File: src/rtl/mux_16to1_scan_ctrl_if.sv
// Handshake and data bundle between a scan controller and mux_16to1_scan_ctrl.
// MUX_SCAN_CONT_EN adds the cont request line.
interface mux_16to1_scan_ctrl_if #(
   parameter int DWELL_W = 8
);
   logic               start;
   logic [DWELL_W-1:0] dwell;
   logic [15:0]        ch_mask;
   logic               mux_out;
   logic [3:0]         sel;
   logic [15:0]        capture;
   logic               busy;
   logic               done;
`ifdef MUX_SCAN_CONT_EN
   logic               cont;
`endif

   modport master (
`ifdef MUX_SCAN_CONT_EN
      output cont,
`endif
      output start, dwell, ch_mask, mux_out,
      input  sel, capture, busy, done
   );

   modport slave (
`ifdef MUX_SCAN_CONT_EN
      input  cont,
`endif
      input  start, dwell, ch_mask, mux_out,
      output sel, capture, busy, done
   );
endinterface

File: src/rtl/mux_16to1_scan_ctrl.sv
// Select sequencer for a 16:1 bit mux: settles, samples and captures each enabled channel.
// Optional MUX_SCAN_CONT_EN: cont restarts the scan straight from DONE.
module mux_16to1_scan_ctrl #(
   parameter int DWELL_W = 8
) (
   input logic                   clk,
   input logic                   reset,
   mux_16to1_scan_ctrl_if.slave  bus
);

   typedef enum logic [1:0] {
      S_IDLE,
      S_SETTLE,
      S_SAMPLE,
      S_DONE
   } state_t;

   state_t             state_q, state_d;
   logic [DWELL_W-1:0] cnt_q, cnt_d;
   logic [DWELL_W-1:0] dwell_q, dwell_d;
   logic [15:0]        mask_q, mask_d;
   logic [15:0]        cap_q, cap_d;
   logic [3:0]         sel_q, sel_d;

   logic [3:0]         first_in;
   logic               nxt_found;
   logic [3:0]         nxt_ch;
`ifdef MUX_SCAN_CONT_EN
   logic [3:0]         first_q;
`endif

   // Lowest set bit; scanning downward lets the last hit win.
   function automatic logic [3:0] lowest(input logic [15:0] m);
      logic [3:0] r;
      r = '0;
      for (int i = 15; i >= 0; i--) begin
         if (m[i]) r = 4'(i);
      end
      return r;
   endfunction

   always_comb begin
      first_in = lowest(bus.ch_mask);
   end

`ifdef MUX_SCAN_CONT_EN
   always_comb begin
      first_q = lowest(mask_q);
   end
`endif

   // Next enabled channel strictly above the current select.
   always_comb begin
      nxt_found = 1'b0;
      nxt_ch    = sel_q;
      for (int i = 15; i >= 0; i--) begin
         if (mask_q[i] && (4'(i) > sel_q)) begin
            nxt_found = 1'b1;
            nxt_ch    = 4'(i);
         end
      end
   end

   always_comb begin
      state_d = state_q;
      cnt_d   = cnt_q;
      dwell_d = dwell_q;
      mask_d  = mask_q;
      cap_d   = cap_q;
      sel_d   = sel_q;
      unique case (state_q)
         S_IDLE: begin
            if (bus.start) begin
               dwell_d = bus.dwell;
               mask_d  = bus.ch_mask;
               cap_d   = '0;
               if (bus.ch_mask == '0) begin
                  state_d = S_DONE;
               end else begin
                  sel_d   = first_in;
                  cnt_d   = bus.dwell;
                  state_d = S_SETTLE;
               end
            end
         end
         S_SETTLE: begin
            if (cnt_q == '0) begin
               state_d = S_SAMPLE;
            end else begin
               cnt_d = cnt_q - DWELL_W'(1);
            end
         end
         S_SAMPLE: begin
            cap_d[sel_q] = bus.mux_out;
            if (nxt_found) begin
               sel_d   = nxt_ch;
               cnt_d   = dwell_q;
               state_d = S_SETTLE;
            end else begin
               state_d = S_DONE;
            end
         end
         S_DONE: begin
            state_d = S_IDLE;
`ifdef MUX_SCAN_CONT_EN
            // Capture is kept; each bit is refreshed as it is re-sampled.
            if (bus.cont && (mask_q != '0)) begin
               sel_d   = first_q;
               cnt_d   = dwell_q;
               state_d = S_SETTLE;
            end
`endif
         end
         default: begin
            state_d = S_IDLE;
         end
      endcase
   end

   always_ff @(posedge clk) begin
      if (reset) begin
         state_q <= S_IDLE;
         cnt_q   <= '0;
         dwell_q <= '0;
         mask_q  <= '0;
         cap_q   <= '0;
         sel_q   <= '0;
      end else begin
         state_q <= state_d;
         cnt_q   <= cnt_d;
         dwell_q <= dwell_d;
         mask_q  <= mask_d;
         cap_q   <= cap_d;
         sel_q   <= sel_d;
      end
   end

   always_comb begin
      bus.sel     = sel_q;
      bus.capture = cap_q;
      bus.busy    = (state_q == S_SETTLE) || (state_q == S_SAMPLE);
      bus.done    = (state_q == S_DONE);
   end

endmodule

File: src/flat_wrapper.sv
// flat-port wrapper written by rule: the top's interface ports become plain ports
module mux_16to1_scan_ctrl_flat 
#(
   parameter int DWELL_W = 8
)
  (clk, reset, bus_start, bus_dwell, bus_ch_mask, bus_mux_out, bus_sel, bus_capture, bus_busy, bus_done);
  mux_16to1_scan_ctrl_if #(.DWELL_W(DWELL_W)) bus_i ();
  input logic clk;
  input logic reset;
  input wire logic [$bits(bus_i.start)-1:0] bus_start;
  input wire logic [$bits(bus_i.dwell)-1:0] bus_dwell;
  input wire logic [$bits(bus_i.ch_mask)-1:0] bus_ch_mask;
  input wire logic [$bits(bus_i.mux_out)-1:0] bus_mux_out;
  output wire logic [$bits(bus_i.sel)-1:0] bus_sel;
  output wire logic [$bits(bus_i.capture)-1:0] bus_capture;
  output wire logic [$bits(bus_i.busy)-1:0] bus_busy;
  output wire logic [$bits(bus_i.done)-1:0] bus_done;
  assign bus_i.start = bus_start;
  assign bus_i.dwell = bus_dwell;
  assign bus_i.ch_mask = bus_ch_mask;
  assign bus_i.mux_out = bus_mux_out;
  assign bus_sel = bus_i.sel;
  assign bus_capture = bus_i.capture;
  assign bus_busy = bus_i.busy;
  assign bus_done = bus_i.done;
  mux_16to1_scan_ctrl #(.DWELL_W(DWELL_W)) u_core (.clk(clk), .reset(reset), .bus(bus_i));
endmodule
File: config.mk
export PLATFORM = ihp-sg13g2
export DESIGN_NAME = mux_16to1_scan_ctrl_flat
export DESIGN_NICKNAME = d
export VERILOG_FILES = /design/src/rtl/mux_16to1_scan_ctrl_if.sv /design/src/rtl/mux_16to1_scan_ctrl.sv /design/src/flat_wrapper.sv
export SDC_FILE = /design/constraint.sdc
export NUM_CORES = 1
export LEC_CHECK = 0
export BUFFER_PORTS_ARGS = -buffer_cell sg13g2_buf_2
export CORE_MARGIN = 22
export CORE_UTILIZATION = 45
export DETAILED_ROUTE_END_ITERATION = 8
export PLACE_DENSITY_LB_ADDON = 0.1
export SLEW_MARGIN = 30
export SYNTH_ARGS = -nofsm -noshare
export SYNTH_HDL_FRONTEND = slang
export SYNTH_SLANG_ARGS = --single-unit
File: constraint.sdc
create_clock -name clk -period 2.1 [get_ports clk]
set_clock_uncertainty 0.15 [all_clocks]
set_input_delay 0.105 -clock clk [delete_from_list [all_inputs] [get_ports clk]]
set_output_delay 0.105 -clock clk [all_outputs]
set_load 0.02 [all_outputs]
==> impl_results.md, run 1 <==
- Initial Util: 46.76%
- Post-Syn Area: roughly 6200 um2
- Worst-margin pin slew: approximately 0.47 ns
- Synth Warn #: 1
- Placer Congestion: between 0.5 and 0.6
- Core outline area: roughly 13000 um2
- Metal4 Usage GRT: 0%
- FILL cells: 794
- Gr busiest metal: Metal2
- Max-fanout violation count: 0
- Ant. Diodes: 0
- Relative slew slack: between 80% and 90%
- Detailed placement HPWL: 9.714 mm
- Critical path class: flop to flop
- Req. time, crit path: between 2 and 2.5 ns
- Fin crit period: between 1.5 and 2 ns
- # rows: 30
- DRT iter0 DRCs: ~140
- CP endpoint kind: flop
- Critical R2R Capture: u_core.dwell_q[5]
- Max-cap viol count: 0
- Die area: ~26000 um2
- CTS Root Cell: buf_4
- Utilization after layout: between 50% and 60%
- Placed instance count: 550
- Flop-to-flop setup slack: between 0.2 and 0.3 ns
- Final setup TNS: 0 ns
- Global Route Usage Sum: under 10%
- Ports: 50
- Slew Limit Fails: 0
- Height of the die: roughly 160 um
- Critical R2R Launch: u_core.state_q[0]
- Endpoints failing setup: 0
- TritonCTS buffer count: 9
- Library cells used by synthesis: 36
- Share of layout cells above drive strength 1: about an eighth
- Final WL: around 12 mm
- Syn Area/Cell: about 14 um2
- 1st-pass router iterations: 4
- TAP cells: 0
- Metal3 Wirelength: about 5.7 mm
- CTS sink count: 53
- Die X: about 160 um
- Routed len/inst: 21.13 um
- Clock latency at the later pin of the worst-skew pair: between 0.2 and 0.25 ns
- DRC: 0
- Fin nets: 615
- CTS HTree Levels: 3
- Global-route wire length before repair: 20.12 mm
- Metal2 Use GR: between 10% and 20%
- Cells after synthesis: roughly 440
- Placed inst area: about 6900 um2
- Via/cell ratio: about 5.6
- Launch point of the worst path: u_core.state_q[0]
- Ys flop type: dfrbpq_1
- Slowest stage delay, CP: between 0.4 and 0.5 ns
- Min-delay src: bus_start
- Critical Path Fanout Max: 8
- Slowest cell on crit path: nor2b_1
- Sequential share of the synthesized area: between 40% and 50%
- Initial antenna violation count: 0
- Max VDD drop: between 3 and 4 mV
- Metal3 GRT Util: approximately 11%
- Non-Filler Instances: roughly 590
- Pin count of the biggest net entering global routing: 9
- CTS clk-pin slew, worst paths: roughly 0.050 ns
- Register-to-Register Path Depth: 6
- Post-DRT Antenna Nets: 0
- Hold crit path type: input pin to flop
- CTS tree: built
- Clock tree buffer depth: 2
- Final Instance Area: about 7500 um2
- Power Density: between 300 and 400 nW/um2
- WL Metal4: ~300 um
- Fin. Hold Viols: 0
- Wl on Metal2: approximately 6.4 mm
- Area Growth Syn to Fin: 20.86%
- Cell with the most instances on the worst path: nor2b_1
- Outcome: finished, final reports clean
- Post-CTS sizing: 0
- Hold Path Stages: 5
- Fmax: ~0.54 GHz
- Crit path cell chain: nor2b_1, nor2b_1, buf_1, nand2_1, a21oi_1, dlygate4sd3_1
- IO buf count: slightly below 50
- Worst Path Arrival: about 1.8 ns
- Crit share post-route: a little under 90%
- Pleak: roughly 380 nW
- RSZ-0062 raised after global routing: false
- GRT overflow: 0
- #FFs+latches synth: 53
- Startpoint Class: flop
- Via Count: about 3300
- Worst hold path endpoint: u_core.state_q[0]
- Number of global-route vias before repair: approximately 3400
[critical path: cells and delay by family, from the launching register on]
family,cells,cell delay (ns)
buffers and inverters,2,0.62
and+or+nand+nor,3,0.62
DFF,1,0.26
AOI/OAI and AO/OA,1,0.08
[synthesized netlist by cell type (4+ instances only)]
cell       n  share of area, %
nand2_1   92                11
a21oi_1   63               9.2
dfrbpq_1  53                42
nand3_1   38               5.6
o21ai_1   37               5.4
buf_1     18               2.1
nor2_1    18               2.1
nor2b_1   16               2.3
inv_1     15               1.3
nand2b_1   9               1.3
nor3_1     9               1.3
a21o_1     7               1.4
mux2_1     6               1.8
or2_1      6              0.88
a221oi_1   5               1.2
a22oi_1    5              0.87
and2_1     4              0.58
nor4_2     4               1.4
[routing by layer]
metal / up-vias / share of wire [%]
Metal5: - / 0
Metal4: 0 / 2.4
Metal3: 57 / 46
Metal2: 1477 / 52
Metal1: 1787 / -
[report_power, final]
part	total [mW]	switching (mW)	internal, mW
sequential	1.50	0.0436	1.46
combinational	0.496	0.281	0.215
clock	0.383	0.220	0.162
total	2.38	0.545	1.84
[worst max path at each step]
stage          cells after the start           endpoint  slack [ns]
2_1_floorplan                      9  u_core.bus.sel[3]        0.49
3_3_place_gp                       9    u_core.cnt_q[5]        0.35
5_1_grt                            9    u_core.cnt_q[2]        0.08
4_1_cts                            6  u_core.dwell_q[5]        0.27
6_report                           6  u_core.dwell_q[5]        0.26
3_5_place_dp                       9    u_core.cnt_q[5]        0.32
[placed cells by master, fill, tap and decap left out, types with 3 or more instances in the layout]
| cell | count |
|---|---|
| nor2b_1 | 16 |
| buf_1 | 37 |
| a21oi_1 | 63 |
| and2_1 | 4 |
| nand2b_1 | 9 |
| nand2_1 | 92 |
| mux2_1 | 6 |
| o21ai_1 | 37 |
| or2_1 | 6 |
| nor2_1 | 18 |
| dlygate4sd3_1 | 26 |
| a21o_1 | 7 |
| inv_1 | 18 |
| tiehi | 53 |
| buf_2 | 52 |
| nand3_1 | 38 |
| a221oi_1 | 5 |
| nor3_1 | 9 |
| xor2_1 | 3 |
| nor4_2 | 4 |
| a22oi_1 | 5 |
| buf_4 | 9 |
| dfrbpq_1 | 53 |
[flip-flops by register name, summed over array words and instances (netlist names)]
| name | flops |
|---|---|
| u_core.bus.capture | 16 |
| u_core.mask_q | 15 |
| u_core.cnt_q | 8 |
| u_core.dwell_q | 8 |
| u_core.bus.sel | 4 |
| u_core.state_q | 2 |
[kinds of logic (layout without fill, tap and decap cells)]
family / count (synthesis) / count (layout) / synth area share [%]
buffers and inverters: 44 / 142 / 7.654
flip-flops: 53 / 53 / 41.81
XOR/XNOR: 3 / 3 / 0.7012
AND/OR/NAND/NOR: 211 / 211 / 29.19
multiplexers: 6 / 6 / 1.753
other: 1 / 53 / 0.1169
AO/OA/AOI/OAI: 120 / 120 / 18.78
[final cells by class]
type                            count  area, um2  area share, %
Multi-Input combinational cell    340       3132          41.72
Sequential cell                    53       2596          34.59
Clock buffer                        9      130.6          1.740
Tie cell                           53      384.7          5.124
Clock inverter                      3      16.33         0.2175
Inverter                           15      81.65          1.088
Timing Repair Buffer              115       1165          15.52
[through the flow]
step	hold slack [ns]	setup slack (ns)	power, mW
floorplan	0.06076	0.4948	1.889
global placement	0.1088	0.3489	1.981
detailed placement	0.1170	0.3249	1.988
CTS	0.04142	0.2680	2.402
global route	0.04604	0.08342	2.503
finish	0.05668	0.2576	2.383
[repair_timing]
action / 4_1_cts / 5_1_grt
hold endpoints to repair: 30 / 0
hold buffers: 26 / 0
setup buffers: 0 / 0
Power figures use the tool's default switching activity.
==> run 2: changes to the inputs <==
--- a/config.mk
+++ b/config.mk
@@ -5,6 +5,7 @@
 export SDC_FILE = /design/constraint.sdc
 export NUM_CORES = 1
 export LEC_CHECK = 0
+export ABC_CLOCK_PERIOD_IN_PS = 2200
 export BUFFER_PORTS_ARGS = -buffer_cell sg13g2_buf_2
 export CORE_MARGIN = 22
 export CORE_UTILIZATION = 45
==> constraint.sdc (replaced) <==
create_clock -name clk -period 2.2 [get_ports clk]
set_clock_uncertainty 0.15 [all_clocks]
set_input_delay 0.11 -clock clk [delete_from_list [all_inputs] [get_ports clk]]
set_output_delay 0.11 -clock clk [all_outputs]
set_load 0.02 [all_outputs]
==> run 2 against run 1 <==
Net effect: clock power shrank 4%; worst hold slack got worse by 0.041 ns; sequential power decreased by 5%; combinational power fell by 4%; global-route usage is 0.13 points higher; register-to-register slack better by 0.08 ns; sequential cell count stayed put; sequential share of layout area grew 0.19 points; total power shrank 4.5%; via count grew 0.93%.
==> impl_results.md, run 2 (synthesis gave the netlist of run 1 again) <==
- TritonCTS buffer count: 9 (unchanged)
- Via Count: 3352 (+0.93%)
- Fin. Hold Viols: 0 (unchanged)
- Fin nets: 612 (-0.49%)
- Hold Path Stages: 3 (-2)
- Relative slew slack: 80.72% (-0.50 points)
- GRT overflow: 0 (unchanged)
- Fin crit period: 1.863 ns (+0.02013 ns)
- Most frequent cells in the layout: nand2_1, a21oi_1, dfrbpq_1, tiehi, buf_2
- DRT iter0 DRCs: 180 (+26%)
- Min-delay src: reset
- Endpoints failing setup: 0 (unchanged)
- Ant. Diodes: 0 (unchanged)
- RSZ-0062 raised after global routing: false
- CP endpoint kind: flop
- Worst Path Arrival: 1.82 ns (about the same)
- Post-CTS sizing: 0 (unchanged)
- Placer Congestion: 0.5195 (-0.50%)
- Commonest non-fill, non-tap cell in the layout: nand2_1
- Placed inst area: 6926 um2 (-0.13%)
- Clock latency at the later pin of the worst-skew pair: 0.24 ns (about the same)
- Startpoint Class: flop
- Initial Util: 46.76% (unchanged)
- CTS sink count: 53 (unchanged)
- Pin count of the biggest net entering global routing: 9 (unchanged)
- TAP cells: 0 (unchanged)
- Core outline area: 13280 um2 (unchanged)
- Detailed placement HPWL: 9.775 mm (+0.63%)
- Final setup TNS: 0 ns (unchanged)
- Crit share post-route: 84.66% (-3.1 points)
- Clock tree buffer depth: 2 (unchanged)
- Area Growth Syn to Fin: 20.19%
- Critical Path Fanout Max: 8 (unchanged)
- Initial antenna violation count: 0 (unchanged)
- Register-to-Register Path Depth: 9 (+3)
- Critical path class: flop to flop
- Ports: 50 (unchanged)
- DRC: 0 (unchanged)
- 1st-pass router iterations: 4 (unchanged)
- Max-cap viol count: 0 (unchanged)
- Power Density: 305.1 nW/um2 (-3.9%)
- Max VDD drop: 5.967 mV (+76%)
- Critical R2R Launch: u_core.bus.sel[2]
- CTS HTree Levels: 3 (unchanged)
- CTS Root Cell: buf_4
- Flop-to-flop setup slack: 0.34 ns (+0.08 ns)
- FILL cells: 799 (+0.63%)
- Share of layout cells above drive strength 1: 12.48% (-0.11 points)
- Worst hold path endpoint: u_core.cnt_q[1]
- Hold crit path type: input pin to flop
- Final WL: 12.60 mm (+1.4%)
- Worst-margin pin slew: 0.4835 ns (+0.01252 ns)
- Global Route Usage Sum: 6.842% (+0.13 points)
- Height of the die: 161.5 um (unchanged)
- Max-fanout violation count: 0 (unchanged)
- Pleak: 389.1 nW (+1.4%)
- Critical R2R Capture: u_core.cnt_q[5]
- Global-route wire length before repair: 20.78 mm (+3.3%)
- IO buf count: 49 (unchanged)
- Fmax: 0.5369 GHz (-1.1%)
- Die area: 26080 um2 (unchanged)
- Max reg flops: 16 (unchanged)
- # rows: 30 (unchanged)
- Post-DRT Antenna Nets: 0 (unchanged)
- Total setup buffers inserted after CTS: 0 (unchanged)
- Die X: 161.5 um (unchanged)
- Outcome: finished, final reports clean
- CTS tree: built
- Routed len/inst: 21.54 um (+2.0%)
- Final Instance Area: 7464 um2 (-0.56%)
- CTS clk-pin slew, worst paths: 0.05 ns (about the same)
- Number of global-route vias before repair: 3493 (+3.3%)
- Req. time, crit path: 2.16 ns (+0.09 ns)
- Via/cell ratio: 5.730 (+1.5%)
- Slew Limit Fails: 0 (unchanged)
==> run 2: cell types whose count changed in the layout (fill, tap and decap cells not counted), sizes merged <==
cell         previous run  this run
buf                    98        97
dlygate4sd3            26        24
==> run 2: final cells by class <==
type                       count  area, um2  share of cell area (%)
clock buffer                   9      130.6                   1.750
multi-input combinational    340       3132                   41.95
inverter                      15      81.65                   1.094
clock inverter                 3      16.33                  0.2188
sequential                    53       2596                   34.78
timing repair buffer         112       1123                   15.05
tie                           53      384.7                   5.153
==> run 2: worst max-delay path by stage <==
stage                              endpoint  slack, ns              start  cells past startpoint
final                       u_core.cnt_q[5]       0.34  u_core.bus.sel[2]                      9
after global routing        u_core.cnt_q[0]       0.20  u_core.bus.sel[1]                     10
after CTS                   u_core.cnt_q[5]       0.38  u_core.bus.sel[2]                      9
after detailed placement    u_core.cnt_q[3]       0.41  u_core.bus.sel[1]                     10
after global placement      u_core.cnt_q[2]       0.43  u_core.bus.sel[1]                      9
after floorplan           u_core.bus.sel[3]       0.59  u_core.bus.sel[1]                      9
==> run 2: worst max-delay path, stage by stage (launching register included) <==
cell and delay, ns:
dfrbpq_1 0.26, buf_1 0.18, nand2_2 0.11, o21ai_1 0.14
nand4_1 0.17, nor4_2 0.26, nor3_2 0.13, buf_1 0.15
a21o_1 0.13, a21oi_1 0.07
==> run 2: repair_timing <==
action	4_1_cts	5_1_grt
endpoints found under the setup margin	0	0
endpoints found under the hold margin	26	0
hold buffers	24	0
==> run 2: routing by layer <==
metal	vias up	GRT usage, %	wire length [um]
Metal1	1779	-	-
Metal2	1500	16.75	6304
Metal3	73	10.95	5803
Metal4	0	0.3683	494
Metal5	-	0	0
==> run 2: report_power, final <==
part	switching (mW)	internal, mW
combinational	0.275	0.203
sequential	0.0387	1.39
clock	0.212	0.155
total	0.525	1.75
==> run 2: per-stage QoR <==
| step | power [mW] | std cells | hold slack, ns | setup WS [ns] | util, % |
|---|---|---|---|---|---|
| floorplan | 1.803 | 490 | 0.06576 | 0.5948 | - |
| global placement | 1.891 | 549 | 0.1382 | 0.4275 | 52.14 |
| detailed placement | 1.898 | 549 | 0.1475 | 0.4055 | 52.14 |
| CTS | 2.291 | 585 | 0.001519 | 0.3780 | 56.20 |
| global route | 2.392 | 585 | 0.02017 | 0.1999 | 56.20 |
| finish | 2.277 | 585 | 0.01574 | 0.3374 | 56.20 |
==> run 3: changes to the inputs <==
--- a/config.mk
+++ b/config.mk
@@ -5,7 +5,8 @@
 export SDC_FILE = /design/constraint.sdc
 export NUM_CORES = 1
 export LEC_CHECK = 0
-export ABC_CLOCK_PERIOD_IN_PS = 2200
+export ABC_AREA = 1
+export ABC_CLOCK_PERIOD_IN_PS = 1900
 export BUFFER_PORTS_ARGS = -buffer_cell sg13g2_buf_2
 export CORE_MARGIN = 22
 export CORE_UTILIZATION = 45
==> constraint.sdc (replaced) <==
create_clock -name clk -period 1.9 [get_ports clk]
set_clock_uncertainty 0.15 [all_clocks]
set_input_delay 0.095 -clock clk [delete_from_list [all_inputs] [get_ports clk]]
set_output_delay 0.095 -clock clk [all_outputs]
set_load 0.02 [all_outputs]
==> run 3 against run 2 <==
Net effect: worst setup slack got worse by 0.19 ns; worst hold slack improved by 0.13 ns; via count fell by 5.8%; synthesized cell count fell by 7.5%; register-to-register slack got worse by 0.19 ns; sequential power rose by 18%; cell count fell by 3.8%; critical path type unchanged; clock power rose by 17%; die area fell by 7.4%; critical path depth rose by 5; combinational power rose by 8.6%; non-clock buffer count fell by 2.
==> impl_results.md, run 3 <==
- Max VDD drop: 4.046 mV (-32%)
- Global Route Usage Sum: 7.283% (+0.44 points)
- TritonCTS buffer count: 9 (unchanged)
- Top post-synthesis cells by count: inv_1, dfrbpq_1, nand2_1
- Final Instance Area: 7100 um2 (-4.9%)
- Post-place setup slack: 0.09997 ns (-0.3056 ns)
- Power Density: 370.9 nW/um2 (+22%)
- CP endpoint kind: flop
- DRC: 0 (unchanged)
- Fin. Hold Viols: 0 (unchanged)
- Placed inst area: 6488 um2 (-6.3%)
- Final Power: 2.634 mW (+16%)
- Core outline area: 12150 um2 (-8.5%)
- DRT iter0 DRCs: 160 (-11%)
- FILL cells: 717 (-10%)
- Relative slew slack: 86.09% (+5.4 points)
- Via/cell ratio: 5.606 (-2.2%)
- Global-route wire length before repair: 19.83 mm (-4.6%)
- #FFs+latches synth: 53 (unchanged)
- Utilization after layout: 58.41% (+2.2 points)
- Yosys top cell by area: dfrbpq_1
- Max-cap viol count: 0 (unchanged)
- Sequential share of the synthesized area: 46.51% (+4.7 points)
- Die area: 24140 um2 (-7.4%)
- Req. time, crit path: 1.86 ns (-0.30 ns)
- Most frequent cells in the layout: inv_1, nand2_1, tiehi
- Largest cells by area after synthesis: dfrbpq_1, a21oi_1, o21ai_1, nand2_1, inv_1
- Yosys top cell area share: 46.51% (+4.7 points)
- Synth Warn #: 1 (unchanged)
- Ant. Diodes: 0 (unchanged)
- Area Growth Syn to Fin: 27.17%
- GRT overflow: 0 (unchanged)
- Metal3 Wirelength: 5.420 mm (-6.6%)
- Pin count of the biggest net entering global routing: 9 (unchanged)
- Wl on Metal2: 6.605 mm (+4.8%)
- Worst-margin pin slew: 0.3487 ns (-0.1348 ns)
- # rows: 29 (-3.3%)
- Outcome: finished, final reports clean
- TAP cells: 0 (unchanged)
- Placer Congestion: 0.5127 (-1.3%)
- Library cells used by synthesis: 27 (-25%)
- Post-Syn Area: 5583 um2 (-10%)
- Final WL: 12.39 mm (-1.7%)
- Startpoint Class: flop
- Routed len/inst: 22.01 um (+2.2%)
- 1st-pass router iterations: 4 (unchanged)
- CTS sink count: 53 (unchanged)
- Via Count: 3156 (-5.8%)
- Commonest non-fill, non-tap cell in the layout: inv_1
- Slew Limit Fails: 0 (unchanged)
- Syn Area/Cell: 13.78 um2 (-2.8%)
- Endpoints failing setup: 0 (unchanged)
- Setup WS post-layout: 0.1487 ns (-0.1888 ns)
- CTS clk-pin slew, worst paths: 0.06 ns (about the same)
- CTS HTree Levels: 3 (unchanged)
- Critical Path Fanout Max: 8 (unchanged)
- IO buf count: 49 (unchanged)
- Launch point of the worst path: u_core.bus.sel[1]
- Clock tree buffer depth: 2 (unchanged)
- Ys flop type: dfrbpq_1
- WL Metal4: 366 um (-26%)
- Share of layout cells above drive strength 1: 15.28% (+2.8 points)
- CTS tree: built
- Die X: 155.4 um (-3.8%)
- Fin crit period: 1.751 ns (-0.1112 ns)
- RSZ-0062 raised after global routing: false
- CTS Root Cell: buf_4
- Final setup TNS: 0 ns (unchanged)
- Crit share post-route: 92.18% (+7.5 points)
- Initial antenna violation count: 0 (unchanged)
- Detailed placement HPWL: 9.753 mm (-0.22%)
- Pleak: 341.1 nW (-12%)
- Fin nets: 590 (-3.6%)
- Ports: 50 (unchanged)
- Max reg flops: 16 (unchanged)
- Critical path class: flop to flop
- Post-DRT Antenna Nets: 0 (unchanged)
- Fmax: 0.5710 GHz (+6.4%)
- Hold crit path type: flop to flop
- Worst Path Arrival: 1.71 ns (-0.11 ns)
- Height of the die: 155.4 um (-3.8%)
- Min-delay src: u_core.dwell_q[6]
- Initial Util: 45.93% (-0.83 points)
- Most common cell in the netlist: inv_1
- Cells after synthesis: 405 (-7.5%)
- Max-fanout violation count: 0 (unchanged)
- Critical R2R Launch: u_core.bus.sel[1]
- Clock latency at the later pin of the worst-skew pair: 0.24 ns (about the same)
- Number of global-route vias before repair: 3207 (-8.2%)
[run 3: cell types whose count changed after synthesis, sizes merged, moves of 9 or more]
cell,before,now
a22oi,5,14
inv,15,66
nor3,10,27
nand3,38,17
buf,29,16
nor2b,16,2
nand2,94,57
a21oi,65,50
nor2,19,30
[run 3: final timing paths]
kind                            end  slack, ns  cells after the start
hold reg to reg   u_core.dwell_q[6]       0.14                      2
setup reg to reg    u_core.cnt_q[1]       0.15                     14
setup / recovery    u_core.cnt_q[1]       0.15                     14
hold / removal    u_core.dwell_q[6]       0.14                      2
[run 3: cell families after synthesis]
| logic type | after synthesis | share of synthesized area (%) |
|---|---|---|
| other cells | 1 | 0.1300 |
| flops | 53 | 46.51 |
| xor+xnor | 4 | 1.040 |
| compound gates | 116 | 20.14 |
| simple gates | 149 | 22.52 |
| buf+inv | 82 | 9.653 |
[run 3: per-stage QoR]
step | instances | hold slack, ns
floorplan | 457 | 0.003720
global placement | 522 | 0.1267
detailed placement | 522 | 0.1314
CTS | 561 | 0.1465
global route | 563 | 0.1707
finish | 563 | 0.1443
[run 3: where the power goes]
part | internal (mW) | total [mW] | switching (mW)
clock network | 0.180 | 0.430 | 0.250
registers | 1.64 | 1.69 | 0.0503
logic | 0.198 | 0.518 | 0.320
[run 3: repair_timing]
action | 4_1_cts | 5_1_grt
hold buffers | 27 | 0
endpoints found under the hold margin | 38 | 0
setup buffers | 0 | 2
gates resized for setup | 0 | 5
endpoints found under the setup margin | 0 | 7
[run 3: area by class of cell]
cell class,count,area (um2),area share [%]
sequential,53,2602,36.65
multi-input combinational,269,2440,34.37
timing repair buffer,110,1132,15.95
inverter,66,393.7,5.546
tie,53,384.7,5.418
clock buffer,9,130.6,1.840
clock inverter,3,16.33,0.2300
[run 3: per-layer routing]
layer	global-route usage, %	vias to the layer above	part of all wire, %
Metal1	-	1657	-
Metal2	19.06	1413	53
Metal3	10.99	86	44
Metal4	0.07678	0	3.0
Metal5	0	-	0
[run 3: critical path, stage by stage, from the launching register on]
cell and delay, ns:
dfrbpq_2 0.25, inv_2 0.08, nand2_2 0.09, inv_4 0.04, o21ai_1 0.12, nand2_1 0.11, nor2_2 0.07, and2_1 0.11
nand3_1 0.08, and2_1 0.11, nand2_2 0.05, inv_4 0.03, buf_1 0.13, o21ai_1 0.12, a21oi_1 0.05
